## config.mk

```make
export PLATFORM = ihp-sg13g2
export DESIGN_NAME = t05_huff_tree_ctrl
export DESIGN_NICKNAME = d
export VERILOG_FILES = /design/src/rtl/t05_huff_tree_ctrl.sv
export SDC_FILE = /design/constraint.sdc
export NUM_CORES = 1
export LEC_CHECK = 0
export ABC_CLOCK_PERIOD_IN_PS = 7510
export BUFFER_PORTS_ARGS = -buffer_cell sg13g2_buf_4
export CAP_MARGIN = 20
export CORE_UTILIZATION = 55
export CTS_CLUSTER_DIAMETER = 150
export DETAILED_ROUTE_END_ITERATION = 10
export GPL_ROUTABILITY_DRIVEN = 0
export GPL_TIMING_DRIVEN = 0
export PLACE_DENSITY = 0.87
export SETUP_SLACK_MARGIN = 0.2
export SYNTH_ARGS = -nofsm -noshare
export SYNTH_HDL_FRONTEND = slang
export SYNTH_SLANG_ARGS = --single-unit
```

## constraint.sdc

```tcl
create_clock -name clk -period 7.51 [get_ports clk]
set_input_delay 0.3755 -clock clk [delete_from_list [all_inputs] [get_ports clk]]
set_output_delay 0.3755 -clock clk [all_outputs]
set_load 0.02 [all_outputs]
```

## src/rtl/t05_huff_tree_ctrl.sv

```systemverilog
// t05_huff_tree_ctrl
// Huffman tree build sequencer. Owns the shared SRAM port and repeatedly
// scans histogram + node region, feeds non-zero counts to the least-value
// finder, then writes the merged node and wipes both merged entries, until
// a single entry remains.
//
// state     | meaning
// ----------+-----------------------------------------------------------
// S_IDLE    | waiting for start after reset
// S_CLEAR   | pulse fl_clear, rewind scan pointer
// S_RD_REQ  | read request for entry p (same-cycle ack allowed)
// S_RD_WAIT | read request held until ack
// S_SETTLE  | wait for finder latency after the last forwarded entry
// S_DECIDE  | inspect finder result: finish, fail or merge
// S_WR_NODE | write merged sum into next node slot, pulse tree_we on ack
// S_WIPE1   | write zero over the first merged entry
// S_WIPE2   | write zero over the second merged entry, bump node count
// S_DONE    | result valid; start begins a fresh build
module t05_huff_tree_ctrl #(
  parameter int HIST_N = 256,
  parameter int NODE_N = 128,
  parameter int FL_LAT = 1
) (
  input  logic        clk,
  input  logic        rst,
  input  logic        start,
  output logic        mem_req,
  output logic        mem_we,
  output logic [8:0]  mem_addr,
  output logic [63:0] mem_wdata,
  input  logic [63:0] mem_rdata,
  input  logic        mem_ack,
  output logic        fl_clear,
  output logic        fl_valid,
  output logic [8:0]  fl_idx,
  output logic [63:0] fl_val,
  input  logic [8:0]  fl_least1,
  input  logic [8:0]  fl_least2,
  input  logic [63:0] fl_sum,
  output logic        tree_we,
  output logic [6:0]  tree_idx,
  output logic [8:0]  tree_left,
  output logic [8:0]  tree_right,
  output logic        busy,
  output logic        done,
  output logic        err,
  output logic [8:0]  root,
  output logic [7:0]  node_cnt
);

  localparam logic [8:0] ID_NONE = 9'h180;

  typedef enum logic [3:0] {
    S_IDLE,
    S_CLEAR,
    S_RD_REQ,
    S_RD_WAIT,
    S_SETTLE,
    S_DECIDE,
    S_WR_NODE,
    S_WIPE1,
    S_WIPE2,
    S_DONE
  } state_t;

  state_t      state;
  state_t      state_n;

  logic [9:0]  p;
  logic [9:0]  scan_last_p;
  logic [7:0]  p_node;
  logic [7:0]  settle_cnt;
  logic [8:0]  l1_q;
  logic [8:0]  l2_q;
  logic [63:0] sum_q;
  logic [8:0]  node_addr;
  logic        rd_state;
  logic        rd_ack;
  logic        rd_last;
  logic        none_l1;
  logic        none_l2;
  logic        node_full;

  // SRAM word address of an entry id (histogram char or internal node)
  function automatic logic [8:0] addr_of(input logic [8:0] id);
    logic [8:0] a;
    if (id[8]) begin
      a = 9'(HIST_N) + {1'b0, id[7:0]};
    end else begin
      a = {1'b0, id[7:0]};
    end
    return a;
  endfunction

  // Scan covers every histogram slot plus the nodes created so far
  assign scan_last_p = 10'(HIST_N) + {2'b00, node_cnt} - 10'd1;
  assign p_node      = 8'(p - 10'(HIST_N));
  assign node_addr   = 9'(HIST_N) + {1'b0, node_cnt};
  assign rd_state    = (state == S_RD_REQ) || (state == S_RD_WAIT);
  assign rd_ack      = rd_state && mem_ack;
  assign rd_last     = (p == scan_last_p);
  assign none_l1     = (fl_least1 == ID_NONE);
  assign none_l2     = (fl_least2 == ID_NONE);
  assign node_full   = (node_cnt == 8'(NODE_N));

  assign busy       = (state != S_IDLE) && (state != S_DONE);
  assign done       = (state == S_DONE);
  assign tree_idx   = node_cnt[6:0];
  assign tree_left  = l1_q;
  assign tree_right = l2_q;

  // State register; reset drops out of any SRAM transaction immediately
  always_ff @(posedge clk or posedge rst) begin
    if (rst) begin
      state <= S_IDLE;
    end else begin
      state <= state_n;
    end
  end

  // Next-state and SRAM / finder / tree strobes decoded from the state
  always_comb begin
    state_n   = state;
    mem_req   = 1'b0;
    mem_we    = 1'b0;
    mem_addr  = 9'd0;
    mem_wdata = 64'd0;
    fl_clear  = 1'b0;
    tree_we   = 1'b0;
    case (state)
      S_IDLE, S_DONE: begin
        if (start) begin
          state_n = S_CLEAR;
        end
      end
      S_CLEAR: begin
        fl_clear = 1'b1;
        state_n  = S_RD_REQ;
      end
      S_RD_REQ, S_RD_WAIT: begin
        mem_req  = 1'b1;
        mem_addr = p[8:0];
        if (mem_ack) begin
          state_n = rd_last ? S_SETTLE : S_RD_REQ;
        end else begin
          state_n = S_RD_WAIT;
        end
      end
      S_SETTLE: begin
        if (settle_cnt == 8'd0) begin
          state_n = S_DECIDE;
        end
      end
      S_DECIDE: begin
        if (none_l2) begin
          state_n = S_DONE;
        end else if (node_full) begin
          state_n = S_DONE;
        end else begin
          state_n = S_WR_NODE;
        end
      end
      S_WR_NODE: begin
        mem_req   = 1'b1;
        mem_we    = 1'b1;
        mem_addr  = node_addr;
        mem_wdata = sum_q;
        if (mem_ack) begin
          tree_we = 1'b1;
          state_n = S_WIPE1;
        end
      end
      S_WIPE1: begin
        mem_req  = 1'b1;
        mem_we   = 1'b1;
        mem_addr = addr_of(l1_q);
        if (mem_ack) begin
          state_n = S_WIPE2;
        end
      end
      S_WIPE2: begin
        mem_req  = 1'b1;
        mem_we   = 1'b1;
        mem_addr = addr_of(l2_q);
        if (mem_ack) begin
          state_n = S_CLEAR;
        end
      end
      default: begin
        state_n = S_IDLE;
      end
    endcase
  end

  // Scan pointer, finder feed, latched merge result and build status
  always_ff @(posedge clk or posedge rst) begin
    if (rst) begin
      p          <= 10'd0;
      settle_cnt <= 8'd0;
      fl_valid   <= 1'b0;
      fl_idx     <= 9'd0;
      fl_val     <= 64'd0;
      l1_q       <= 9'd0;
      l2_q       <= 9'd0;
      sum_q      <= 64'd0;
      node_cnt   <= 8'd0;
      err        <= 1'b0;
      root       <= ID_NONE;
    end else begin
      fl_valid <= 1'b0;
      case (state)
        S_IDLE, S_DONE: begin
          if (start) begin
            node_cnt <= 8'd0;
            err      <= 1'b0;
            root     <= ID_NONE;
          end
        end
        S_CLEAR: begin
          p <= 10'd0;
        end
        S_RD_REQ, S_RD_WAIT: begin
          if (rd_ack) begin
            // empty slots (unused chars, wiped entries) never reach the finder
            if (mem_rdata != 64'd0) begin
              fl_valid <= 1'b1;
              fl_val   <= mem_rdata;
              if (p < 10'(HIST_N)) begin
                fl_idx <= {1'b0, p[7:0]};
              end else begin
                fl_idx <= {1'b1, p_node};
              end
            end
            p          <= p + 10'd1;
            settle_cnt <= 8'(FL_LAT - 1);
          end
        end
        S_SETTLE: begin
          if (settle_cnt != 8'd0) begin
            settle_cnt <= settle_cnt - 8'd1;
          end
        end
        S_DECIDE: begin
          l1_q  <= fl_least1;
          l2_q  <= fl_least2;
          sum_q <= fl_sum;
          if (none_l2) begin
            // a lone survivor is the root; nothing at all means empty input
            err  <= none_l1;
            root <= fl_least1;
          end else if (node_full) begin
            err  <= 1'b1;
            root <= ID_NONE;
          end
        end
        S_WIPE2: begin
          if (mem_ack) begin
            node_cnt <= node_cnt + 8'd1;
          end
        end
        default: begin
        end
      endcase
    end
  end

endmodule

```

==> impl_metrics.tcl, run 1 <==
set metrics [dict create \
    period_share_pct 34.0 \
    wirelength_microns 43500 \
    firstDrtPassIters 5 \
    drcViolationCount 0 \
    min_period_ps 2550 \
    cp_max_fo 8 \
    r2r_cells 12 \
    start_util_pct 56.4 \
    internal_power_mw 3.57 \
    overflow 0 \
    place_area_sq_um 22200 \
    num-nets-final 1404 \
    clk_latency_ps 370 \
    peakVddDrop_mv 2.78 \
    grt_start_max_net_pins 17 \
    drv_slew 0 \
    yosysWarnings 1 \
    well_tap_count 0 \
    crit_cells 11 \
    die_h_microns 209 \
    failed_checks "fanout limit" \
    numCtsBuffers 49 \
    p_switching_mw 1.27 \
    worstHoldStart "fl_least1[3]" \
    cts_max_level 5 \
    regToRegSetupSlack_ps 5240 \
    synth_nets 938 \
    pwr-share-seq_pct 46.1 \
    post-dp-hpwl_microns 34100 \
    cts_setup_buffers 0 \
    cp-endpoint "mem_wdata[20]" \
    diodes 0 \
    cp-end-kind "output port" \
    hold_class "in2reg" \
    synth.avg_cell_area_sq_um 21.2 \
    worst_slack_ps 4960 \
    max_freq_ghz 0.392 \
    finalHoldViolCount 0 \
    synth_area_sq_um 16700 \
    worst_ep_arrival_time_ps 2170 \
    clock_power_share_pct 19.7 \
    critPathLaunch "state[3]" \
    holdWs_ps 183 \
    drtIter0Drc 426 \
    clockRootBuffer "buf_8" \
    netlist-cell-type-count 37 \
    worstSetupPathType "reg2out" \
    worst_slew_pin_slew_ps 364 \
    synth.area.top_cells "dfrbpq_1, mux2_1, and2_1" \
    r2r_start "state[3]" \
    r2r-end "fl_val[59]" \
    ioPinCount 346 \
    netSwitchingFraction_pct 26.3 \
    core_area_sq_um 29600 \
    die_x_microns 209 \
    skew_ps 5.32 \
    clkTransAtPathRegs_ps 30 \
    grt_pass1_vias 8075 \
    post-place-ws_ps 5280 \
    synth_seq_cells 196 \
    cts_sinks 196 \
    cts.path.max_buffers 3 \
    dieArea_sq_um 43700 \
    cp_top_family "buffers and inverters" \
    grt_pass1_wl_microns 64000 \
    cts_tree "done" \
    drv_fanout 1 \
    start_kind "flop" \
    multiInputGateArea_sq_um 6100 \
    numPortBuffers 344 \
    route.detailed.wl_per_inst_microns 34.6 \
    rsz0062_at_grt "no" \
    finish.instance_area_sq_um 23700 \
    setup_viol 0 \
    status "finished with violations" \
    ys_seq_area_share_pct 57.6 \
    drv_cap 0 \
    viasPerCell 6.05 \
    layout-drive-gt1-share_pct 35.0 \
    power_density_nw_per_um2 204 \
    max_stage_delay_ps 210 \
    slew_headroom_pct 85.5 \
    leakagePower_nw 620 \
    antenna_found_initial 0 \
    cpMaxStageDelayCell "buf_1" \
    crit_chain "buf_4, buf_1, nor2b_2, nand2_1, nor2_1, buf_2, buf_1, buf_1, buf_1, and2_1, buf_4" \
    ctsHoldBuffers 0 \
    power_frac_comb_pct 34.2 \
    syn_to_final_growth_pct 42.2 \
    synth_top_area_cell "dfrbpq_1" \
    cp.required_ps 7130 \
    grt_usage_pct 12.9 \
    tns_ps 0 \
    crit_buf_inv 7 \
    via_count 7596 \
    ctsResizeCount 0 \
    postSynthCellCount 788 \
    synth_top_area_share_pct 57.6 \
    fp-row-count 45 \
    fillers 1039 \
    crit_top_cell "buf_1" \
    postRouteAntennaNets 0 \
    seqCellArea_sq_um 9600 \
]
cells by family after synthesis:
family / count (synthesis) / share of synthesized area, %
compound gates: 92 / 5.38
xor+xnor: 12 / 1.04
buf+inv: 99 / 5.84
simple gates: 229 / 12.7
mux: 160 / 17.4
flops: 196 / 57.6
worst min-delay path, cell delays in order:
cell	delay (ps)
buf_4	60
nand2_1	40
o21ai_1	40
registers in the layout, summed over array words and instances, names as in the netlist, 9 cells and up:
| name | flops |
|---|---|
| fl_val | 64 |
| sum_q | 64 |
| p | 10 |
| fl_idx | 9 |
| root | 9 |
| tree_left | 9 |
| tree_right | 9 |
cells in the mapped netlist:
| master | number |
|---|---|
| xnor2_1 | 10 |
| and3_1 | 2 |
| nand3_1 | 16 |
| and2_2 | 1 |
| or2_1 | 3 |
| or3_1 | 1 |
| o21ai_1 | 56 |
| a22oi_1 | 14 |
| mux2_2 | 1 |
| nor2b_1 | 6 |
| buf_8 | 11 |
| a21o_2 | 1 |
| nand2_2 | 2 |
| nor4_1 | 23 |
| a21oi_1 | 13 |
| xor2_1 | 2 |
| nor3_1 | 11 |
| buf_16 | 2 |
| nor3_2 | 1 |
| nand2b_1 | 9 |
| nand3b_1 | 6 |
| nor2_1 | 27 |
| and2_1 | 73 |
| a221oi_1 | 2 |
| nor2_2 | 2 |
| buf_1 | 33 |
| a21o_1 | 6 |
| mux2_1 | 159 |
| and4_1 | 1 |
| nand4_1 | 11 |
| inv_1 | 31 |
| buf_4 | 3 |
| buf_2 | 19 |
| dfrbpq_1 | 196 |
| nand2_1 | 30 |
| nor2b_2 | 2 |
| nor4_2 | 2 |
routing by layer:
metal / routed length [microns] / global-route usage, % / vias up / share of wire (%)
Metal5: 0 / 0 / - / 0
Metal4: 1260 / 0.291 / 0 / 2.9
Metal3: 21000 / 22.0 / 197 / 48
Metal2: 21200 / 30.3 / 3572 / 49
Metal1: - / - / 3827 / -
how the worst min path moves through the flow:
stage                         end  slack [ps]  cells past startpoint
global route              root[3]         150                      3
floorplan           settle_cnt[3]         260                      1
finish                    root[3]         180                      3
global placement    settle_cnt[3]         280                      1
detailed placement  settle_cnt[3]         280                      1
CTS                       root[3]         160                      3
power groups by stage:
stage	logic (mW)	clock network, mW	registers [mW]
after floorplan	0.785	0	2.34
after global placement	1.57	0	2.24
after detailed placement	1.64	0	2.23
after CTS	1.66	0.957	2.23
after global routing	1.75	0.997	2.27
final	1.66	0.953	2.23
metrics by stage:
step / power, mW / util (%) / instances
after CTS: 4.85 / 80.2 / 1256
final: 4.84 / 80.2 / 1256
after detailed placement: 3.87 / 75.1 / 1203
after global placement: 3.82 / 73.3 / 1132
after global routing: 5.02 / 80.2 / 1256
after floorplan: 3.13 / - / 788
area by class of cell:
type                    instances  area share (%)
plain buffers                  68            3.40
clock buffers                  49            6.34
clock inverters                 4          0.0918
inverters                      31           0.712
multi-input cells             493            25.7
flip-flops and latches        196            40.5
repair buffers                415            23.2
layout by cell type (no fill, tap or decap), types with 2 or more instances in the layout:
master / n
nand4_1: 11
dfrbpq_1: 196
xor2_1: 2
nor4_1: 23
and3_1: 2
nor4_2: 2
and2_1: 73
buf_1: 104
buf_4: 347
buf_8: 44
nand2_2: 2
mux2_1: 159
nor2b_1: 6
a21oi_1: 13
a22oi_1: 14
buf_2: 19
nor2_1: 27
or2_1: 3
buf_16: 18
nor2_2: 2
nand2_1: 30
a221oi_1: 2
o21ai_1: 56
nor3_1: 11
nand2b_1: 9
a21o_1: 6
nand3_1: 16
nand3b_1: 6
nor2b_2: 2
xnor2_1: 10
inv_1: 35
Note: power is estimated with default switching activity, not from simulation.
==> run 2: changes to the inputs <==
--- a/config.mk
+++ b/config.mk
@@ -5,15 +5,16 @@
 export SDC_FILE = /design/constraint.sdc
 export NUM_CORES = 1
 export LEC_CHECK = 0
-export ABC_CLOCK_PERIOD_IN_PS = 7510
+export ABC_AREA = 1
+export ABC_CLOCK_PERIOD_IN_PS = 2250
 export BUFFER_PORTS_ARGS = -buffer_cell sg13g2_buf_4
 export CAP_MARGIN = 20
-export CORE_UTILIZATION = 55
+export CORE_UTILIZATION = 46
 export CTS_CLUSTER_DIAMETER = 150
 export DETAILED_ROUTE_END_ITERATION = 10
 export GPL_ROUTABILITY_DRIVEN = 0
 export GPL_TIMING_DRIVEN = 0
-export PLACE_DENSITY = 0.87
+export PLACE_DENSITY = 0.78
 export SETUP_SLACK_MARGIN = 0.2
 export SYNTH_ARGS = -nofsm -noshare
 export SYNTH_HDL_FRONTEND = slang
==> constraint.sdc (replaced) <==
create_clock -name clk -period 2.25 [get_ports clk]
set_input_delay 0.1125 -clock clk [delete_from_list [all_inputs] [get_ports clk]]
set_output_delay 0.1125 -clock clk [all_outputs]
set_load 0.02 [all_outputs]
==> impl_metrics.tcl, run 2 <==
set metrics [dict create \
    cp-end-kind "flop" \
    grt_pass1_wl_microns 77400 \
    syn_to_final_growth_pct 57.5 \
    drv_fanout 1 \
    antenna_found_initial 0 \
    diodes 0 \
    synth_nets 1187 \
    grt_usage_pct 13.5 \
    synth.most_common_cell "dfrbpq_1" \
    overflow 0 \
    worst_ep_arrival_time_ps 2190 \
    worst_slew_pin_slew_ps 295 \
    post-place-ws_ps 294 \
    clockRootBuffer "buf_8" \
    synth_top_area_cell "dfrbpq_1" \
    max_freq_ghz 0.510 \
    drtIter0Drc 693 \
    synth_area_sq_um 16600 \
    netSwitchingFraction_pct 28.2 \
    failed_checks "fanout limit" \
    peakVddDrop_mv 8.86 \
    layout-drive-gt1-share_pct 27.0 \
    post-dp-hpwl_microns 36400 \
    worstSetupPathType "in2reg" \
    instances_no_fill 1662 \
    start_util_pct 47.3 \
    setup_viol 0 \
    reg_top3 "fl_val x64, sum_q x64, p x10" \
    crit_chain "dlygate4sd3_1, buf_4, inv_1, nand4_1, nor4_1, nand3_1, nand2_1, buf_2, buf_4, buf_2, buf_2, buf_1, o21ai_1" \
    ys.flop_type "dfrbpq_1" \
    tns_ps 0 \
    internal_power_mw 11.0 \
    ioPinCount 346 \
    rsz0062_at_grt "no" \
    drcViolationCount 0 \
    status "finished with violations" \
    max_stage_delay_ps 390 \
    synth_top_area_share_pct 57.9 \
    crit_top_cell "buf_2" \
    cp_max_fo 8 \
    cts_max_level 5 \
    place_inst 1459 \
    well_tap_count 0 \
    p_switching_mw 4.33 \
    grt_pass1_vias 9790 \
    cts_sinks 196 \
    die_x_microns 225 \
    numCtsBuffers 49 \
    postRouteAntennaNets 0 \
    firstDrtPassIters 8 \
    metal2Wirelength_microns 26400 \
    cpMaxStageDelayCell "dlygate4sd3_1" \
    clock_power_share_pct 20.9 \
    cts_tree "done" \
    synth.area.top_cells "dfrbpq_1, nor2_1, nand2_1" \
    start_kind "input port" \
    slew_headroom_pct 88.2 \
    fillers 1381 \
    leakagePower_nw 845 \
    cts.path.max_buffers 3 \
    yosysWarnings 1 \
    holdWs_ps 55.0 \
    p_total_mw 15.4 \
    wl_metal4_microns 1950 \
    clk_latency_ps 380 \
    route.metal3.wl_microns 23800 \
    min_period_ps 1960 \
    netlist-cell-type-count 29 \
    skew_ps 20.6 \
    worst_slack_ps 288 \
    clkTransAtPathRegs_ps 30 \
    synth.avg_cell_area_sq_um 16.0 \
    period_share_pct 87.2 \
    hold_class "in2reg" \
    fp-row-count 49 \
    postSynthCellCount 1037 \
    viasPerCell 5.77 \
    power_density_nw_per_um2 588 \
    numPortBuffers 345 \
    cp.required_ps 2480 \
    via_count 9585 \
    finish.instance_area_sq_um 26100 \
    wirelength_microns 52200 \
    pwr-share-seq_pct 46.9 \
    final_cell_mix "buf_4, dfrbpq_1, inv_1" \
    dieArea_sq_um 50600 \
    utilization_pct 74.6 \
    ys_seq_area_share_pct 57.9 \
    power_frac_comb_pct 32.2 \
    route.detailed.wl_per_inst_microns 31.4 \
    synth.top_cells.by_count "dfrbpq_1, inv_1, nor2_1" \
    drv_cap 0 \
    num-nets-final 1810 \
    finalHoldViolCount 0 \
    grt_start_max_net_pins 17 \
    synth_seq_cells 196 \
    place_area_sq_um 22100 \
    die_h_microns 225 \
    core_area_sq_um 35000 \
    drv_slew 0 \
    mostFrequentLayoutCell "buf_4" \
]
run 2: cell count changes in the layout (fill, tap and decap cells not counted), moves of 11 or more:
cell / delta
mux2_1: -123
nor2_1: +133
dlygate4sd3_1: +146
inv_1: +135
nand2_1: +113
nor4_1: -11
o21ai_1: +28
a21oi_1: +66
and2_1: -73
run 2: path summary, 6_finish.rpt:
kind	start	endpoint	slack, ps	cells after the start
worst max-delay path	mem_rdata[24]	fl_val[40]	290	13
worst min-delay path	start	err	60	4
worst max register to register	state[2]	fl_val[40]	340	12
worst min register to register	settle_cnt[7]	settle_cnt[7]	290	2
max in group asynchronous	rst	sum_q[41]	1350	6
min in group asynchronous	rst	sum_q[13]	240	4
run 2: cell families (layout without fill, tap and decap cells):
group | Yosys count | count (layout) | share of synthesized area (%)
mux | 36 | 36 | 3.94
xor+xnor | 4 | 4 | 0.350
flops | 196 | 196 | 57.9
simple gates | 395 | 395 | 18.9
buf+inv | 225 | 850 | 8.68
compound gates | 181 | 181 | 10.2
run 2: repair_timing:
item,4_1_cts,5_1_grt
gates resized for setup,4,7
endpoints found under the setup margin,32,72
endpoints found under the hold margin,155,0
pin swaps,0,1
hold buffers,146,0
gates cloned,0,0
setup buffers,0,4
run 2: area by class of cell:
cell class	count	area [sq um]	share of cell area, %
repair buffers	572	8000	30.6
inverters	171	954	3.65
clock buffers	49	1500	5.76
plain buffers	54	486	1.86
clock inverters	4	21.8	0.0834
flip-flops and latches	196	9600	36.8
multi-input cells	616	5550	21.2
run 2: layer usage:
layer / part of all wire, % / GRT usage, % / vias up
Metal2: 51 / 33.5 / 4567
Metal4: 3.7 / 0.441 / 4
Metal3: 46 / 21.4 / 312
Metal1: - / - / 4702
Metal5: 0.021 / 0 / -
run 2: critical path: cells and delay by family:
kind / cells / cell delay [ps]
buffers and inverters: 8 / 1290
AND/OR/NAND/NOR: 4 / 670
AO/OA/AOI/OAI: 1 / 130
run 2: power groups by stage:
stage | Sequential, mW | Combinational (mW) | Clock, mW
finish | 7.20 | 4.95 | 3.21
global route | 7.28 | 5.32 | 3.39
CTS | 7.15 | 4.80 | 3.21
detailed placement | 7.19 | 4.60 | 0
global placement | 7.17 | 4.40 | 0
floorplan | 7.49 | 2.02 | 0
==> run 3: changes to the inputs <==
--- a/config.mk
+++ b/config.mk
@@ -6,15 +6,16 @@
 export NUM_CORES = 1
 export LEC_CHECK = 0
 export ABC_AREA = 1
-export ABC_CLOCK_PERIOD_IN_PS = 2250
-export BUFFER_PORTS_ARGS = -buffer_cell sg13g2_buf_4
+export ABC_CLOCK_PERIOD_IN_PS = 1620
 export CAP_MARGIN = 20
-export CORE_UTILIZATION = 46
+export CORE_UTILIZATION = 55
 export CTS_CLUSTER_DIAMETER = 150
+export CTS_CLUSTER_SIZE = 4
 export DETAILED_ROUTE_END_ITERATION = 10
+export DONT_BUFFER_PORTS = 1
 export GPL_ROUTABILITY_DRIVEN = 0
 export GPL_TIMING_DRIVEN = 0
-export PLACE_DENSITY = 0.78
+export PLACE_DENSITY = 0.77
 export SETUP_SLACK_MARGIN = 0.2
 export SYNTH_ARGS = -nofsm -noshare
 export SYNTH_HDL_FRONTEND = slang
==> constraint.sdc (replaced) <==
create_clock -name clk -period 1.62 [get_ports clk]
set_input_delay 0.081 -clock clk [delete_from_list [all_inputs] [get_ports clk]]
set_output_delay 0.081 -clock clk [all_outputs]
set_load 0.02 [all_outputs]
==> impl_metrics.tcl, run 3 (synthesis gave the netlist of run 2 again) <==
set metrics [dict create \
    status "finished with violations" \
    failed_checks "fanout limit" \
    drv_slew 0 \
    fillers 970 \
    final_cell_mix "dfrbpq_1, inv_1, dlygate4sd3_1" \
    skew_ps 7.08 \
    wirelength_microns 52300 \
    grt_pass1_vias 8718 \
    numCtsBuffers 49 \
    drv_cap 0 \
    drv_fanout 1 \
    clk_latency_ps 380 \
    via_count 9094 \
    route.metal3.wl_microns 23100 \
    drcViolationCount 0 \
    cts_tree "done" \
    cp.required_ps 1870 \
    period_share_pct 94.2 \
    worst_ep_arrival_time_ps 1770 \
    clkTransAtPathRegs_ps 30 \
    power_frac_comb_pct 28.4 \
    setup_viol 0 \
    postRouteAntennaNets 0 \
    pwr-share-seq_pct 50.7 \
    start_util_pct 56.2 \
    p_total_mw 21.4 \
    die_x_microns 209 \
    grt_pass1_wl_microns 70500 \
    ioPinCount 346 \
    leakagePower_nw 626 \
    grt_start_max_net_pins 17 \
    cp_max_fo 8 \
    diodes 0 \
    hold_class "in2reg" \
    num-nets-final 1536 \
    finalHoldViolCount 0 \
    slew_headroom_pct 85.1 \
    internal_power_mw 15.1 \
    cts_sinks 196 \
    dieArea_sq_um 43500 \
    core_area_sq_um 29500 \
    overflow 0 \
    syn_to_final_growth_pct 42.8 \
    numPortBuffers 0 \
    peakVddDrop_mv 14.7 \
    post-dp-hpwl_microns 32200 \
    fp-row-count 45 \
    p_switching_mw 6.29 \
    start_kind "flop" \
    netSwitchingFraction_pct 29.4 \
    rsz0062_at_grt "yes" \
    wl_metal4_microns 3520 \
    holdPathStages 4 \
    route.detailed.wl_per_inst_microns 37.6 \
    grt_usage_pct 14.5 \
    well_tap_count 0 \
    drtIter0Drc 713 \
    holdWs_ps 54.4 \
    viasPerCell 6.55 \
    layout-drive-gt1-share_pct 23.0 \
    worstSetupPathType "reg2reg" \
    power_density_nw_per_um2 902 \
    firstDrtPassIters 5 \
    r2r_cells 14 \
    die_h_microns 209 \
    worst_slew_pin_slew_ps 373 \
    cts_max_level 5 \
    reg_top3 "fl_val x64, sum_q x64, p x10" \
    clock_power_share_pct 20.9 \
    max_freq_ghz 0.655 \
    cts.path.max_buffers 3 \
    mostFrequentLayoutCell "dfrbpq_1" \
    antenna_found_initial 0 \
    cp-end-kind "flop" \
    min_period_ps 1530 \
    clockRootBuffer "buf_8" \
    metal2Wirelength_microns 25600 \
]
run 3: changes by cell type in the layout (fill, tap and decap cells not counted), sizes merged:
cell / change
buf: -275
dlygate4sd2: +2
dlygate4sd3: -1
run 3: power by group through the flow:
stage                     Combinational, mW  Clock, mW  Sequential, mW
after floorplan                        2.81          0            10.4
after global placement                 3.43          0            10.7
after detailed placement               3.71          0            10.8
after CTS                              4.75       4.42            10.7
after global routing                   6.46       4.66            10.9
final                                  6.06       4.46            10.8
run 3: cell type report:
cell class	instances	area [sq um]	area share (%)
repair buffers	298	4490	19.0
flip-flops and latches	196	9620	40.6
inverters	171	1010	4.28
clock buffers	49	1500	6.36
clock inverters	4	21.8	0.0920
multi-input cells	616	6020	25.4
plain buffers	54	1000	4.23
run 3: routing by layer:
metal | global-route usage (%) | part of all wire (%) | up-vias
Metal1 | - | - | 4159
Metal5 | 0.0572 | 0.19 | -
Metal2 | 35.7 | 49 | 4422
Metal4 | 1.07 | 6.7 | 7
Metal3 | 22.7 | 44 | 506
run 3: repair_timing:
action | CTS | global route
hold endpoints to repair | 156 | 0
resized for setup | 178 | 170
setup buffers | 35 | 40
pin swaps | 27 | 57
endpoints found under the setup margin | 252 | 244
hold buffers | 147 | 0
run 3: worst paths after layout:
check / from / endpoint / slack [ps]
max reg2reg: state[2] / node_cnt[4] / 90
min: mem_ack / state[0] / 50
max in group asynchronous: rst / fl_val[47] / 330
min in group asynchronous: rst / fl_val[6] / 180
max: state[2] / node_cnt[4] / 90
min reg2reg: settle_cnt[7] / settle_cnt[7] / 290
run 3: critical path, cell delays in order (launching register included):
cell	delay, ps
dfrbpq_2	220
buf_1	90
nor2_2	50
buf_1	70
buf_1	60
buf_1	80
a21oi_2	170
inv_2	60
a22oi_1	100
nand2_2	100
a21oi_2	100
buf_8	100
buf_16	80
nand2_2	50
a22oi_1	70
run 3: through the flow:
| stage | area [sq um] | util, % | cells | setup slack (ps) | setup TNS (ps) |
|---|---|---|---|---|---|
| after floorplan | 16600 | - | 1037 | 215 | 0 |
| after global placement | 16600 | 56.3 | 1037 | -5.39 | -6.45 |
| after detailed placement | 17100 | 58.1 | 1113 | -318 | -22800 |
| after CTS | 22200 | 75.5 | 1348 | 112 | 0 |
| after global routing | 23700 | 80.3 | 1388 | 9.75 | 0 |
| final | 23700 | 80.3 | 1388 | 94.2 | 0 |
